<file path="src/rtl/gate_bist_pkg.sv">
// Shared types and constants for the gate BIST controller.
// Latency: n/a (types and constants only).
// Backpressure: n/a.
package gate_bist_pkg;

    typedef enum logic [1:0] {
        ST_IDLE   = 2'd0,
        ST_SETTLE = 2'd1,
        ST_CHECK  = 2'd2,
        ST_DONE   = 2'd3
    } state_e;

    // Reference truth tables for 2-input gates; bit v is the output for vector v.
    localparam logic [3:0] TT_AND  = 4'b1000;
    localparam logic [3:0] TT_OR   = 4'b1110;
    localparam logic [3:0] TT_XOR  = 4'b0110;
    localparam logic [3:0] TT_NAND = 4'b0111;

endpackage

</file>
<file path="src/rtl/gate_bist_settle_cnt.sv">
// Loadable down-counter that times how long each vector settles.
// Latency: zero flag reflects the registered count; load takes effect next cycle.
// Backpressure: none; load has priority over enable.
module gate_bist_settle_cnt #(
    parameter int SETTLE = 1
) (
    input  logic clk,
    input  logic rst_n,
    input  logic load,
    input  logic enable,
    output logic zero
);
    localparam int CW = $clog2(SETTLE) + 1;

    logic [CW-1:0] cnt;

    always_ff @(posedge clk or negedge rst_n) begin
        if (!rst_n) begin
            cnt <= '0;
        end else if (load) begin
            cnt <= CW'(SETTLE - 1);
        end else if (enable && cnt != '0) begin
            cnt <= cnt - CW'(1);
        end
    end

    assign zero = (cnt == '0);

endmodule

</file>
<file path="src/rtl/gate_bist_ctrl.sv">
// Sweeps every input vector into a combinational gate and checks it against a truth table.
// Latency: each vector takes SETTLE+1 cycles; done rises 2**N_IN*(SETTLE+1) cycles after start.
// Backpressure: start is ignored while a sweep is in progress.
module gate_bist_ctrl
    import gate_bist_pkg::*;
#(
    parameter int N_IN   = 2,
    parameter int SETTLE = 1
) (
    input  logic                clk,
    input  logic                rst_n,
    input  logic                start,
    input  logic [2**N_IN-1:0]  expected_tt,
    output logic [N_IN-1:0]     dut_in,
    input  logic                dut_out,
    output logic                busy,
    output logic                done,
    output logic                pass,
    output logic [N_IN:0]       err_count,
    output logic [N_IN-1:0]     fail_vec
);
    localparam int              NV   = 2**N_IN;
    localparam logic [N_IN-1:0] LAST = '1;

    state_e          state;
    logic [NV-1:0]   tt_q;
    logic            accept;
    logic            mismatch;
    logic            is_last;
    logic            cnt_load;
    logic            cnt_en;
    logic            cnt_zero;
    logic [N_IN:0]   err_next;

    assign accept   = start && (state == ST_IDLE || state == ST_DONE);
    assign is_last  = (dut_in == LAST);
    // 4-state inequality so an X/Z from the gate is flagged in simulation.
    assign mismatch = (state == ST_CHECK) && (dut_out !== tt_q[dut_in]);
    assign err_next = err_count + (N_IN+1)'(mismatch);
    assign cnt_load = accept || (state == ST_CHECK && !is_last);
    assign cnt_en   = (state == ST_SETTLE) && !cnt_zero;

    gate_bist_settle_cnt #(
        .SETTLE (SETTLE)
    ) u_settle_cnt (
        .clk    (clk),
        .rst_n  (rst_n),
        .load   (cnt_load),
        .enable (cnt_en),
        .zero   (cnt_zero)
    );

    always_ff @(posedge clk or negedge rst_n) begin
        if (!rst_n) begin
            state     <= ST_IDLE;
            tt_q      <= '0;
            dut_in    <= '0;
            busy      <= 1'b0;
            done      <= 1'b0;
            pass      <= 1'b0;
            err_count <= '0;
            fail_vec  <= '0;
        end else begin
            case (state)
                ST_IDLE, ST_DONE: begin
                    if (start) begin
                        tt_q      <= expected_tt;
                        err_count <= '0;
                        fail_vec  <= '0;
                        pass      <= 1'b0;
                        done      <= 1'b0;
                        dut_in    <= '0;
                        busy      <= 1'b1;
                        state     <= ST_SETTLE;
                    end
                end
                ST_SETTLE: begin
                    if (cnt_zero) begin
                        state <= ST_CHECK;
                    end
                end
                ST_CHECK: begin
                    err_count <= err_next;
                    if (mismatch && err_count == '0) begin
                        fail_vec <= dut_in;
                    end
                    if (is_last) begin
                        busy  <= 1'b0;
                        done  <= 1'b1;
                        pass  <= (err_next == '0);
                        state <= ST_DONE;
                    end else begin
                        dut_in <= dut_in + N_IN'(1);
                        state  <= ST_SETTLE;
                    end
                end
                default: state <= ST_IDLE;
            endcase
        end
    end

    // Unused in this configuration; keeps the accept term visible for debug.
    logic unused_accept;
    assign unused_accept = accept;

endmodule

</file>
<file path="config.mk">
export PLATFORM = asap7
export DESIGN_NAME = gate_bist_ctrl
export DESIGN_NICKNAME = d
export VERILOG_FILES = /design/src/rtl/gate_bist_pkg.sv /design/src/rtl/gate_bist_settle_cnt.sv /design/src/rtl/gate_bist_ctrl.sv
export SDC_FILE = /design/constraint.sdc
export NUM_CORES = 1
export LEC_CHECK = 0
export BUFFER_PORTS_ARGS = -buffer_cell BUFx2_ASAP7_75t_R
export CORE_MARGIN = 2
export CORE_UTILIZATION = 45
export CORNER = TC
export DETAILED_ROUTE_END_ITERATION = 12
export GPL_TIMING_DRIVEN = 0
export PLACE_DENSITY = 0.68
export SYNTH_ARGS = -nofsm -noshare
export SYNTH_HDL_FRONTEND = slang
export SYNTH_SLANG_ARGS = --single-unit
</file>
<file path="constraint.sdc">
# times in ps, capacitances in fF
create_clock -name clk -period 460 [get_ports clk]
set_input_delay 0 -clock clk [delete_from_list [all_inputs] [get_ports clk]]
set_output_delay 0 -clock clk [all_outputs]
set_load 0.5 [all_outputs]
</file>
## After elaboration in Yosys (flattened, before gate mapping)

Index checks and enable logic that the tools add are counted.
Widths: inputs -> output; s select.

- Flip-flop bits (word level): 17
- Input bits: 8
- Output and inout port bits: 10
- Word-level logic and storage cells: 67

- Add/sub/neg operators: 3
- Magnitude comparators: 1
- Equality and inequality tests: 10
- Multiplexer cells: 23
- Reduce and logical (&&, ||, !) cells: 21

Operators by type and width:

| kind | count |
|---|---|
| $mux 2 | 6 |
| $reduce_and 3->1 | 3 |
| $mux 1 | 8 |
| $ne 2x2->1 const B | 4 |
| $pmux 2 s2 | 2 |
| $eq 2x2->1 const B | 3 |
| $logic_and 1x1->1 | 6 |
| $logic_not 3->1 | 2 |
| $pmux 1 s2 | 3 |
| $pmux 2 s3 | 1 |
| $pmux 3 s2 | 1 |
| $reduce_and 2->1 | 3 |
| $reduce_bool 2->1 | 2 |
| $add 3x1->3 | 1 |
| $lt 2x3->1 const B | 1 |
| $mux 3 | 1 |
| $add 2x1->2 const B | 1 |
| $bmux 1 s2 | 1 |
| $eq 2x1->1 const B | 1 |
| $logic_not 2->1 | 1 |
| $logic_or 1x1->1 | 2 |
| $ne 2x1->1 const B | 1 |
| $reduce_or 2->1 | 1 |
| $logic_not 1->1 | 1 |
| other kinds (2) | 2 |

## Depth between registers and ports, before layout

Gate-level depths: netlist of the first run.

- Depth after elaboration: 8
- Mapped depth: 8
- Gate-level depth less buffers: 6

## Hierarchy

Synthesis of the first run repeated with hierarchy kept, for this count alone.

- Cells, all modules: 102
- Area total of the unflattened synthesis: 13.909 um^2

By module, submodules not included:

| module | times used | cells each | area an instance (um^2) | seq. area each (um^2) |
|---|---|---|---|---|
| gate_bist_ctrl | 1 | 99 | 13.195 | 6.065 |
| gate_bist_settle_cnt | 1 | 3 | 0.714 | 0.379 |

## Worst setup path after synthesis of the first run

OpenSTA, ideal clock, no wires.

- Kind: register -> register
- Start point: register state[1]
- End point: register err_count[1]
- Data arrival time: 236.8 ps
- Required time: 441.2 ps
- Setup slack: 204.4 ps
- Cell stages (with the launch flop): 7
- Buffers on the path: 1
- Clock period less this slack: 255.6 ps
- Path through: DFFASRHQNx1 > INVx1 > AND2x2 > AND3x1 > BUFx6f > AND4x1 > OR3x1

- Word-level cells in the longest chain between the ends: 4
- Elaborated cells between the ends (all ways): 10
- Classes of those cells: add/sub (1); eq/ne (3); mux (1); reduce/logical (5)

RTL lines:

| item | RTL line | text |
|---|---|---|
| from (decl) | gate_bist_ctrl.sv:25 | `state_e state;` |
| from (signal assigned) | gate_bist_ctrl.sv:55 | `state <= ST_IDLE;` |
| from (signal assigned) | gate_bist_ctrl.sv:74 | `state <= ST_SETTLE;` |
| from (signal assigned) | gate_bist_ctrl.sv:79 | `state <= ST_CHECK;` |
| $eq 2x2->1 (tied with other cells) | gate_bist_ctrl.sv:38, gate_bist_ctrl.sv:64 |  |
| $logic_and 1x1->1 / $reduce_or 2->1 (equally long branches) | gate_bist_ctrl.sv:38, gate_bist_ctrl.sv:64 |  |
| $add 3x1->3 (tied with other cells) | gate_bist_ctrl.sv:39 | `assign err_next = err_count + (N_IN+1)'(mismatch);` |
| $pmux 3 s2 / $reduce_and 2->1 (equally long branches) | -- |  |
| to (signal assigned) | gate_bist_ctrl.sv:83 | `err_count <= err_next;` |
| to (decl) | gate_bist_ctrl.sv:19 | `output logic [N_IN:0] err_count,` |

Parallel ways exist; a longest one is shown, timed or not.
A chain may end at the register's enable or synchronous reset.

## Worst setup path after layout of the first run

- Start point: register state[1]
- End point: register tt_q[1]

- Word-level cells in the longest chain between the ends: 3
- Elaborated cells between the ends (all ways): 4
- Classes of those cells: eq/ne (1); reduce/logical (3)

RTL lines:

| item | RTL line | text |
|---|---|---|
| $eq 2x2->1 / $logic_not 2->1 (equally long branches) | gate_bist_ctrl.sv:64 | `case (state)` |
| $reduce_or 2->1 (*) | gate_bist_ctrl.sv:64 |  |
| $reduce_and 2->1 (no source line) (*) | -- |  |
| to (signal assigned) | gate_bist_ctrl.sv:67 | `tt_q <= expected_tt;` |
| to (decl) | gate_bist_ctrl.sv:26 | `logic [NV-1:0] tt_q;` |

Every way passes the cells marked *; elsewhere a longest branch is shown, timed or not.

==> summary.txt, run 1 <==
drc violations = 0
async set-reset flop share out of synthesis = 100%
n_diodes = 0
CTS root buffer = BUFx2
die height = 9.52 um
clock sink total = 17
Synth top cells by count = INVx1, DFFASRHQNx1, AO21x1
total power = 0.186 mW
Starting Density = 48.9%
drt pass-1 iters = 2
clock slew at reported path FFs = 30 ps
post-cts resize count = 0
wire per inst = 1.37 um
Slowest cell on crit path = DFFASRHQNx1
CP Data Arrival Time = 304 ps
clock latency on the worst-skew pair = 44 ps
share of cells above drive strength 1 = 32.4%
RSZ-0062 raised after global routing = false
worst path bufs/invs = 2
Cell Pwr Density = 10,500 nW/um2
synth top area cells = DFFASRHQNx1, AO21x1, INVx1
Placed Cells = 172
worst hold path type = input pin to register
Routed Wire Length = 254 um
final hold viol count = 0
Post-Layout Cell Count = 186
worst-margin pin slew = 71.7 ps
vias per cell = 5.35
DP HPWL = 200 um
CP Data Required Time = 488 ps
vias post-DR = 996
nature of the critical path endpoint = register
outcome = finished clean
Max-Cap Viols = 0
total CTS buffers = 3
Cell Chain, Critical Path = INVx1, NAND2x1, AND3x1, BUFx2, AND2x2, AO21x1
fillers = 169
Yosys cell types = 22
Post-CTS Repair Setup Buffers = 0
multi-input logic area = 5.90 um2
Die Width = 9.52 um
setup TNS = 0 ps
ys flop type = DFFASRHQNx1
final worst-path cycle share = 59.9%
Worst Skew = 4.33 ps
syn avg cell area = 0.136 um2
GPL Wtd Cong = 0.493
area grow syn2layout = 29.7%
mapped cell area = 13.7 um2
Seq cells post-synth = 17
Synth top area share = 47.1%
largest net degree at the start of global routing = 18
Storage cell area = 6.44 um2
1st-iter DRT viols = 16
Rel. slew slack = 77.6%
DIE AREA = 90.5 um2
I/O pins = 18
first-pass GRT wire length = 433 um
CTS tree = built
Core ar. = 28.0 um2
clk buf depth = 2
final setup violation count = 0
delay-heaviest family, CP = simple AND/OR/NAND/NOR gates
row cnt = 19
minimum clock period = 275 ps
Slew Limit Fails = 0
instance count of the mapped netlist = 101
# hold bufs at CTS = 10
leading area contributor after synthesis = DFFASRHQNx1
final net count = 157
Seq/Total Area, Yosys = 47.1%
Crit path largest cell delay = 81 ps
Leakage = 12.3 nW
antenna-violating nets left = 0
GRT Util Overall = 3.62%
number of global-route vias before repair = 1,010
Synth warnings = 1
Port-buffer cells = 17
top-count cell post-synth = INVx1
H-tree depth = 1
startpoint types = register
grt total ovfl = 0
Max VDD drop = 4.40 mV
crit path kind = register to register
achievable frequency = 3630 MHz
Min Hold Slack = 4.34 ps
critical path fanouts, max = 10
[cell usage in the layout (no fill, tap or decap)]
master	count
BUFx6f	2
NOR2x1	9
AOI211x1	2
OA211x2	6
OR3x1	5
MAJx2	1
INVx1	18
AND3x1	6
AND4x1	4
OR2x2	1
AO21x1	11
DFFASRHQNx1	17
OA21x2	1
AND2x2	3
TIEHIx1	17
AO32x1	1
OAI21x1	2
BUFx2	33
AOI21x1	1
NAND2x1	6
NOR3x1	1
INVx3	1
[metrics by stage]
step	setup slack (ps)	area [um2]	util, %
final	185	17.8	63.5
after global routing	171	17.8	63.5
after floorplan	204	14.4	-
after global placement	188	16.7	59.8
after CTS	181	17.8	63.5
after detailed placement	185	16.7	59.8
[flip-flops by register name, indices dropped and copies added (netlist names)]
name	count
pass	1
fail_vec	2
tt_q	4
done	1
busy	1
u_settle_cnt.cnt	1
err_count	3
state	2
dut_in	2
[area by class of cell]
cell class                      count  share of cell area [%]
Multi-Input combinational cell     60                    33.3
Sequential cell                    17                    36.3
Buffer                              4                    2.46
Tie cell                           17                    4.19
Tap cell                           38                    6.24
Inverter                           19                    4.84
Clock buffer                        4                    1.64
Timing Repair Buffer               27                    11.1
[power breakdown]
group	switching (mW)	internal [mW]
clock network	0.0131	0.00888
logic	0.0461	0.0450
registers	0.0137	0.0595
total	0.0729	0.113
[logic make-up after synthesis]
family	share of synthesized area, %
AND/OR/NAND/NOR	23.3
AO/OA/AOI/OAI	18.8
buffers and inverters	9.48
flip-flops	47.1
adder cells (fa/ha/maj)	0.958
other	0.319
[metal layers]
metal	wire length [um]	track usage [%]	vias up
M6	0	0	0
M7	0	0	-
M3	124	7.16	46
M4	27	1.68	15
M1	-	-	410
M5	13	1.60	0
M2	88	7.26	525
[worst paths after layout]
path                                     start           end  slack [ps]  cells after the start
worst max-delay path                  state[1]       tt_q[1]         185                      6
worst min-delay path            expected_tt[3]       tt_q[3]           4                      4
worst max register to register        state[1]       tt_q[1]         185                      6
min in group asynchronous                rst_n   fail_vec[1]           5                      4
worst min register to register            done          done          56                      1
max in group asynchronous                rst_n  err_count[0]         432                      4
[worst reg2reg max path, stage by stage (launching register included)]
cell and delay, ps:
DFFASRHQNx1 81, INVx1 30, NAND2x1 34, AND3x1 35, BUFx2 37, AND2x2 29, AO21x1 16
Power figures use the tool's default switching activity.
==> run 2, diff against run 1 <==
==> constraint.sdc (replaced) <==
# times in ps, capacitances in fF
create_clock -name clk -period 275 [get_ports clk]
set_input_delay 0 -clock clk [delete_from_list [all_inputs] [get_ports clk]]
set_output_delay 0 -clock clk [all_outputs]
set_load 0.5 [all_outputs]
==> run 2 against run 1 <==
Effect of this change: non-clock buffer count rose by 2; worst setup slack got worse by 180 ps; critical path depth grew 2; global-route usage about the same; highest routed layer unchanged; sequential power is 64% higher; design area grew 0.99%; die area is the same; first-iteration DRC count down 25%; core utilization increased by 0.63 points; sequential share of layout area decreased by 0.35 points; register-to-register slack got worse by 180 ps.
==> summary.txt, run 2 (synthesis results as in run 1) <==
CTS root buffer = BUFx2 (unchanged)
Cell Chain, Critical Path = BUFx6f, NAND2x1, OA211x2, OR3x1, AND3x1, BUFx6f, AND4x1, OR3x1 (was INVx1, NAND2x1, AND3x1, BUFx2, AND2x2, AO21x1)
I/O pins = 18 (unchanged)
clock latency on the worst-skew pair = 44 ps (about the same)
share of cells above drive strength 1 = 33.3% (was 32.4%)
Final Cell Area = 17.9 um2 (was 17.8 um2)
vias post-DR = 1,014 (was 996)
GRT Util Overall = 3.66% (was 3.62%)
1st-iter DRT viols = 12 (was 16)
Internal Power = 0.193 mW (was 0.113 mW)
clk buf depth = 2 (unchanged)
Die Width = 9.52 um (unchanged)
DP HPWL = 200 um (unchanged)
Slew Limit Fails = 0 (unchanged)
Crit path largest cell delay = 65 ps (was 81 ps)
grt total ovfl = 0 (unchanged)
GPL Wtd Cong = 0.493 (unchanged)
critical path fanouts, max = 10 (unchanged)
die height = 9.52 um (unchanged)
worst path bufs/invs = 2 (unchanged)
worst-margin pin slew = 73.2 ps (was 71.7 ps)
fin util = 64.1% (was 63.5%)
leading cell type in the layout, fill and taps excluded = BUFx2 (unchanged)
final setup violation count = 0 (unchanged)
Worst Skew = 3.86 ps (was 4.33 ps)
Psw = 0.123 mW (was 0.0729 mW)
number of global-route vias before repair = 1,027 (was 1,010)
clock slew at reported path FFs = 30 ps (about the same)
biggest regs = tt_q x4, err_count x3 (unchanged)
Post-Layout Cell Count = 188 (was 186)
vias per cell = 5.39 (was 5.35)
Rel. slew slack = 77.1% (was 77.6%)
row cnt = 19 (unchanged)
CTS tree = built (unchanged)
drt pass-1 iters = 3 (was 2)
antenna-violating nets left = 0 (unchanged)
Max VDD drop = 7.41 mV (was 4.40 mV)
crit path kind = register to register (unchanged)
Seq pwr share = 37.9% (was 39.3%)
achievable frequency = 3720 MHz (was 3630 MHz)
H-tree depth = 1 (unchanged)
final hold viol count = 0 (unchanged)
Cell Area, Placed = 16.7 um2 (unchanged)
Port-buffer cells = 17 (unchanged)
startpoint types = register (unchanged)
Routed Wire Length = 256 um (was 254 um)
RSZ-0062 raised after global routing = true (was false)
DIE AREA = 90.5 um2 (unchanged)
final worst-path cycle share = 97.7% (was 59.9%)
CP Data Required Time = 302 ps (was 488 ps)
Placed Cells = 172 (unchanged)
nature of the critical path endpoint = register (unchanged)
minimum clock period = 269 ps (was 275 ps)
outcome = finished clean (unchanged)
wire per inst = 1.36 um (was 1.37 um)
Slowest cell on crit path = DFFASRHQNx1 (unchanged)
final net count = 159 (was 157)
Max-Cap Viols = 0 (unchanged)
worst hold path type = input pin to register (unchanged)
first-pass GRT wire length = 439 um (was 433 um)
Core ar. = 28.0 um2 (unchanged)
area grow syn2layout = 31.0% (was 29.7%)
total power = 0.317 mW (was 0.186 mW)
total CTS buffers = 3 (unchanged)
Clk pwr share = 11.6% (was 11.8%)
drc violations = 0 (unchanged)
n_diodes = 0 (unchanged)
max FFs per register = 4 (unchanged)
post-cts resize count = 0 (unchanged)
Sw Share = 39.0% (was 39.1%)
Logic pwr share = 50.5% (was 48.9%)
commonest non-fill, non-tap cells in the layout = BUFx2, INVx1, DFFASRHQNx1, TIEHIx1, AO21x1 (unchanged)
delay-heaviest family, CP = simple AND/OR/NAND/NOR gates (unchanged)
Leakage = 12.6 nW (was 12.3 nW)
CP Data Arrival Time = 296 ps (was 304 ps)
Top reg by flops = tt_q (unchanged)
clock sink total = 17 (unchanged)
Cell Pwr Density = 17,700 nW/um2 (was 10,500 nW/um2)
Starting Density = 48.9% (unchanged)
largest net degree at the start of global routing = 18 (unchanged)
==> run 2: changes by cell type in the layout (fill, tap and decap cells not counted), sizes merged <==
cell / previous run / this run
BUF: 35 / 37
==> run 2: timing repair <==
item                                   CTS  global route
endpoints found under the hold margin   22             0
hold buffers                            10             0
setup buffers                            1             1
gates cloned                             0             0
setup endpoints to repair                2             4
==> run 2: layout make-up <==
cell class / count / area, um2
buffer: 4 / 0.437
clock buffer: 4 / 0.292
fill: 168 / 10.0
inverter: 19 / 0.860
multi-input combinational: 60 / 5.90
sequential: 17 / 6.44
tap: 38 / 1.11
tie: 17 / 0.744
timing repair buffer: 29 / 2.14
==> run 2: power groups by stage <==
stage	clock [mW]	combinational (mW)	sequential (mW)
2_1_floorplan	0	0.121	0.122
3_3_place_gp	0	0.150	0.124
3_5_place_dp	0	0.151	0.125
4_1_cts	0.0377	0.158	0.121
5_1_grt	0.0404	0.169	0.122
6_report	0.0369	0.160	0.120
==> run 2: final timing paths <==
| kind | startpoint | to | slack, ps | cells past startpoint |
|---|---|---|---|---|
| max | dut_in[0] | err_count[2] | 6 | 8 |
| min in group asynchronous | rst_n | fail_vec[1] | 5 | 4 |
| max in group asynchronous | rst_n | err_count[0] | 246 | 4 |
| max reg2reg | dut_in[0] | err_count[2] | 6 | 8 |
| min | expected_tt[3] | tt_q[3] | 4 | 4 |
| min reg2reg | done | done | 56 | 1 |
==> run 2: worst min-delay path, cell delays in order <==
cell	delay (ps)
BUFx2	15
BUFx2	17
AND2x2	18
AO21x1	17
==> run 2: per-stage QoR <==
stage	TNS, ps	hold WS, ps	worst slack, ps
2_1_floorplan	0	-21.2	19.4
3_3_place_gp	0	12.3	2.85
3_5_place_dp	-0.0383	12.5	-0.0383
4_1_cts	0	3.79	3.62
5_1_grt	-0.0959	2.06	-0.0959
6_report	0	4.41	6.20
==> run 2: layer usage <==
layer  up-vias  wire, um  track usage [%]
M1         414         -                -
M3          43       125             7.30
M5           0        13             1.60
M6           0         0                0
M2         544        90             7.34
M4          13        26             1.68
M7           -         0                0
==> run 3, diff against run 2 <==
--- a/config.mk
+++ b/config.mk
@@ -6,12 +6,14 @@
 export NUM_CORES = 1
 export LEC_CHECK = 0
 export BUFFER_PORTS_ARGS = -buffer_cell BUFx2_ASAP7_75t_R
+export CELL_PAD_IN_SITES_DETAIL_PLACEMENT = 2
+export CELL_PAD_IN_SITES_GLOBAL_PLACEMENT = 2
 export CORE_MARGIN = 2
-export CORE_UTILIZATION = 45
+export CORE_UTILIZATION = 36
 export CORNER = TC
 export DETAILED_ROUTE_END_ITERATION = 12
 export GPL_TIMING_DRIVEN = 0
-export PLACE_DENSITY = 0.68
+export PLACE_DENSITY_LB_ADDON = 0.1
 export SYNTH_ARGS = -nofsm -noshare
 export SYNTH_HDL_FRONTEND = slang
 export SYNTH_SLANG_ARGS = --single-unit
==> run 3 against run 2 <==
Effect of this change: worst hold slack worse by 0.62 ps; critical path depth decreased by 1; sequential power about the same; register-to-register slack about the same; routed wire length increased by 21%; combinational power grew 5%; sequential share of layout area decreased by 0.69 points; worst setup slack improved by 0.79 ps; die area increased by 14%; largest cell class unchanged.
==> summary.txt, run 3 (synthesis results as in run 1) <==
total power = 0.326 mW (was 0.317 mW)
Min Hold Slack = 3.80 ps (was 4.41 ps)
DP HPWL = 229 um (was 200 um)
post-cts resize count = 0 (unchanged)
H-tree depth = 1 (unchanged)
clk buf depth = 2 (unchanged)
Starting Density = 37.8% (was 48.9%)
Leakage = 12.8 nW (was 12.6 nW)
n_diodes = 0 (unchanged)
max FFs per register = 4 (unchanged)
commonest non-fill, non-tap cells in the layout = BUFx2, INVx1, DFFASRHQNx1, TIEHIx1, AO21x1 (unchanged)
drt pass-1 iters = 2 (was 3)
Max VDD drop = 3.64 mV (was 7.41 mV)
Final Cell Area = 18.3 um2 (was 17.9 um2)
final net count = 161 (was 159)
die height = 10.2 um (was 9.52 um)
CP Data Arrival Time = 297 ps (was 296 ps)
worst hold path type = input pin to register (unchanged)
biggest regs = tt_q x4, err_count x3 (unchanged)
area grow syn2layout = 33.5% (was 31.0%)
first-pass GRT wire length = 499 um (was 439 um)
Rel. slew slack = 76.3% (was 77.1%)
row cnt = 22 (was 19)
CTS root buffer = BUFx2 (unchanged)
I/O pins = 18 (unchanged)
CP Data Required Time = 304 ps (was 302 ps)
RSZ-0062 raised after global routing = false (was true)
WL M3 = 163 um (was 125 um)
number of global-route vias before repair = 1,066 (was 1,027)
achievable frequency = 3730 MHz (was 3720 MHz)
leading cell type in the layout, fill and taps excluded = BUFx2 (unchanged)
drc violations = 0 (unchanged)
Max-Cap Viols = 0 (unchanged)
Slew Limit Fails = 0 (unchanged)
startpoint types = register (unchanged)
post-route setup slack = 6.99 ps (was 6.20 ps)
total CTS buffers = 3 (unchanged)
Port-buffer cells = 17 (unchanged)
minimum clock period = 268 ps (was 269 ps)
Core ar. = 36.2 um2 (was 28.0 um2)
Routed Wire Length = 310 um (was 256 um)
nature of the critical path endpoint = register (unchanged)
antenna-violating nets left = 0 (unchanged)
DRT M2 WL = 114 um (was 90 um)
largest net degree at the start of global routing = 18 (unchanged)
wire per inst = 1.58 um (was 1.36 um)
final hold viol count = 0 (unchanged)
fillers = 276 (was 168)
clock slew at reported path FFs = 31 ps (was 30 ps)
critical path fanouts, max = 10 (unchanged)
grt total ovfl = 0 (unchanged)
vias per cell = 5.31 (was 5.39)
CTS tree = built (unchanged)
final setup violation count = 0 (unchanged)
clock sink total = 17 (unchanged)
dpl ws = -5.85 ps (was -0.0383 ps)
worst-margin pin slew = 76.0 ps (was 73.2 ps)
M4 WL = 20 um (was 26 um)
GRT Util Overall = 3.89% (was 3.66%)
DIE AREA = 103 um2 (was 90.5 um2)
Cell Pwr Density = 17,800 nW/um2 (was 17,700 nW/um2)
outcome = finished clean (unchanged)
final worst-path cycle share = 97.5% (was 97.7%)
GPL Wtd Cong = 0.481 (was 0.493)
Worst Skew = 3.71 ps (was 3.86 ps)
share of cells above drive strength 1 = 34.2% (was 33.3%)
vias post-DR = 1,041 (was 1,014)
1st-iter DRT viols = 35 (was 12)
Die Width = 10.2 um (was 9.52 um)
crit path kind = register to register (unchanged)
Top reg by flops = tt_q (unchanged)
clock latency on the worst-skew pair = 45 ps (was 44 ps)
Cell Area, Placed = 16.9 um2 (was 16.7 um2)
run 3: cell count changes in the layout (fill, tap and decap cells not counted), sizes merged:
cell  delta
BUF      +2
run 3: worst max-delay path, cell delays in order, from the launching register on:
cell         delay (ps)
DFFASRHQNx1          77
INVx3                15
OA211x2              43
OAI21x1              17
AND3x1               29
BUFx6f               23
AND4x1               31
AO21x1               16
run 3: metrics by stage:
step / utilization, % / std cells / setup TNS, ps
2_1_floorplan: - / 117 / 0
3_3_place_gp: 46.7 / 178 / -0.102
3_5_place_dp: 46.7 / 178 / -8.55
4_1_cts: 49.7 / 193 / 0
5_1_grt: 50.4 / 196 / 0
6_report: 50.4 / 196 / 0
run 3: final timing paths:
kind                                     start           to  slack [ps]  cells after the start
worst max-delay path                 dut_in[1]  fail_vec[0]           7                      7
worst min-delay path            expected_tt[3]      tt_q[3]           4                      4
worst max register to register       dut_in[1]  fail_vec[0]           7                      7
worst min register to register            done         done          56                      1
max in group asynchronous                rst_n    dut_in[1]         247                      4
min in group asynchronous                rst_n         pass           5                      4
run 3: power breakdown:
part	total, mW	leakage (nW)	internal, mW	switching (mW)
Combinational	0.168	9.79	0.0832	0.0844
Sequential	0.120	2.75	0.0994	0.0209
Clock	0.0381	0.273	0.0149	0.0233
run 3: cell type report:
cell class                      instances  area [um2]  area share, %
Buffer                                  4       0.437           2.39
Clock buffer                            4       0.292           1.59
Inverter                               19       0.860           4.70
Multi-Input combinational cell         60        5.90           32.3
Sequential cell                        17        6.44           35.2
Tap cell                               44        1.28           7.02
Tie cell                               17       0.744           4.07
Timing Repair Buffer                   31        2.32           12.7
run 3: timing repair:
item	CTS	global route
setup buffers	1	3
hold endpoints to repair	22	0
pin swaps	0	0
hold buffers	10	0
endpoints found under the setup margin	6	4
run 3: metal layers:
metal  GRT usage [%]  vias to the layer above  part of all wire, %
M6                 0                        0                    0
M2              7.08                      567                   37
M7                 0                        -                    0
M4              1.60                       14                  6.5
M3              8.67                       42                   53
M1                 -                      418                    -
M5              1.44                        0                  3.9
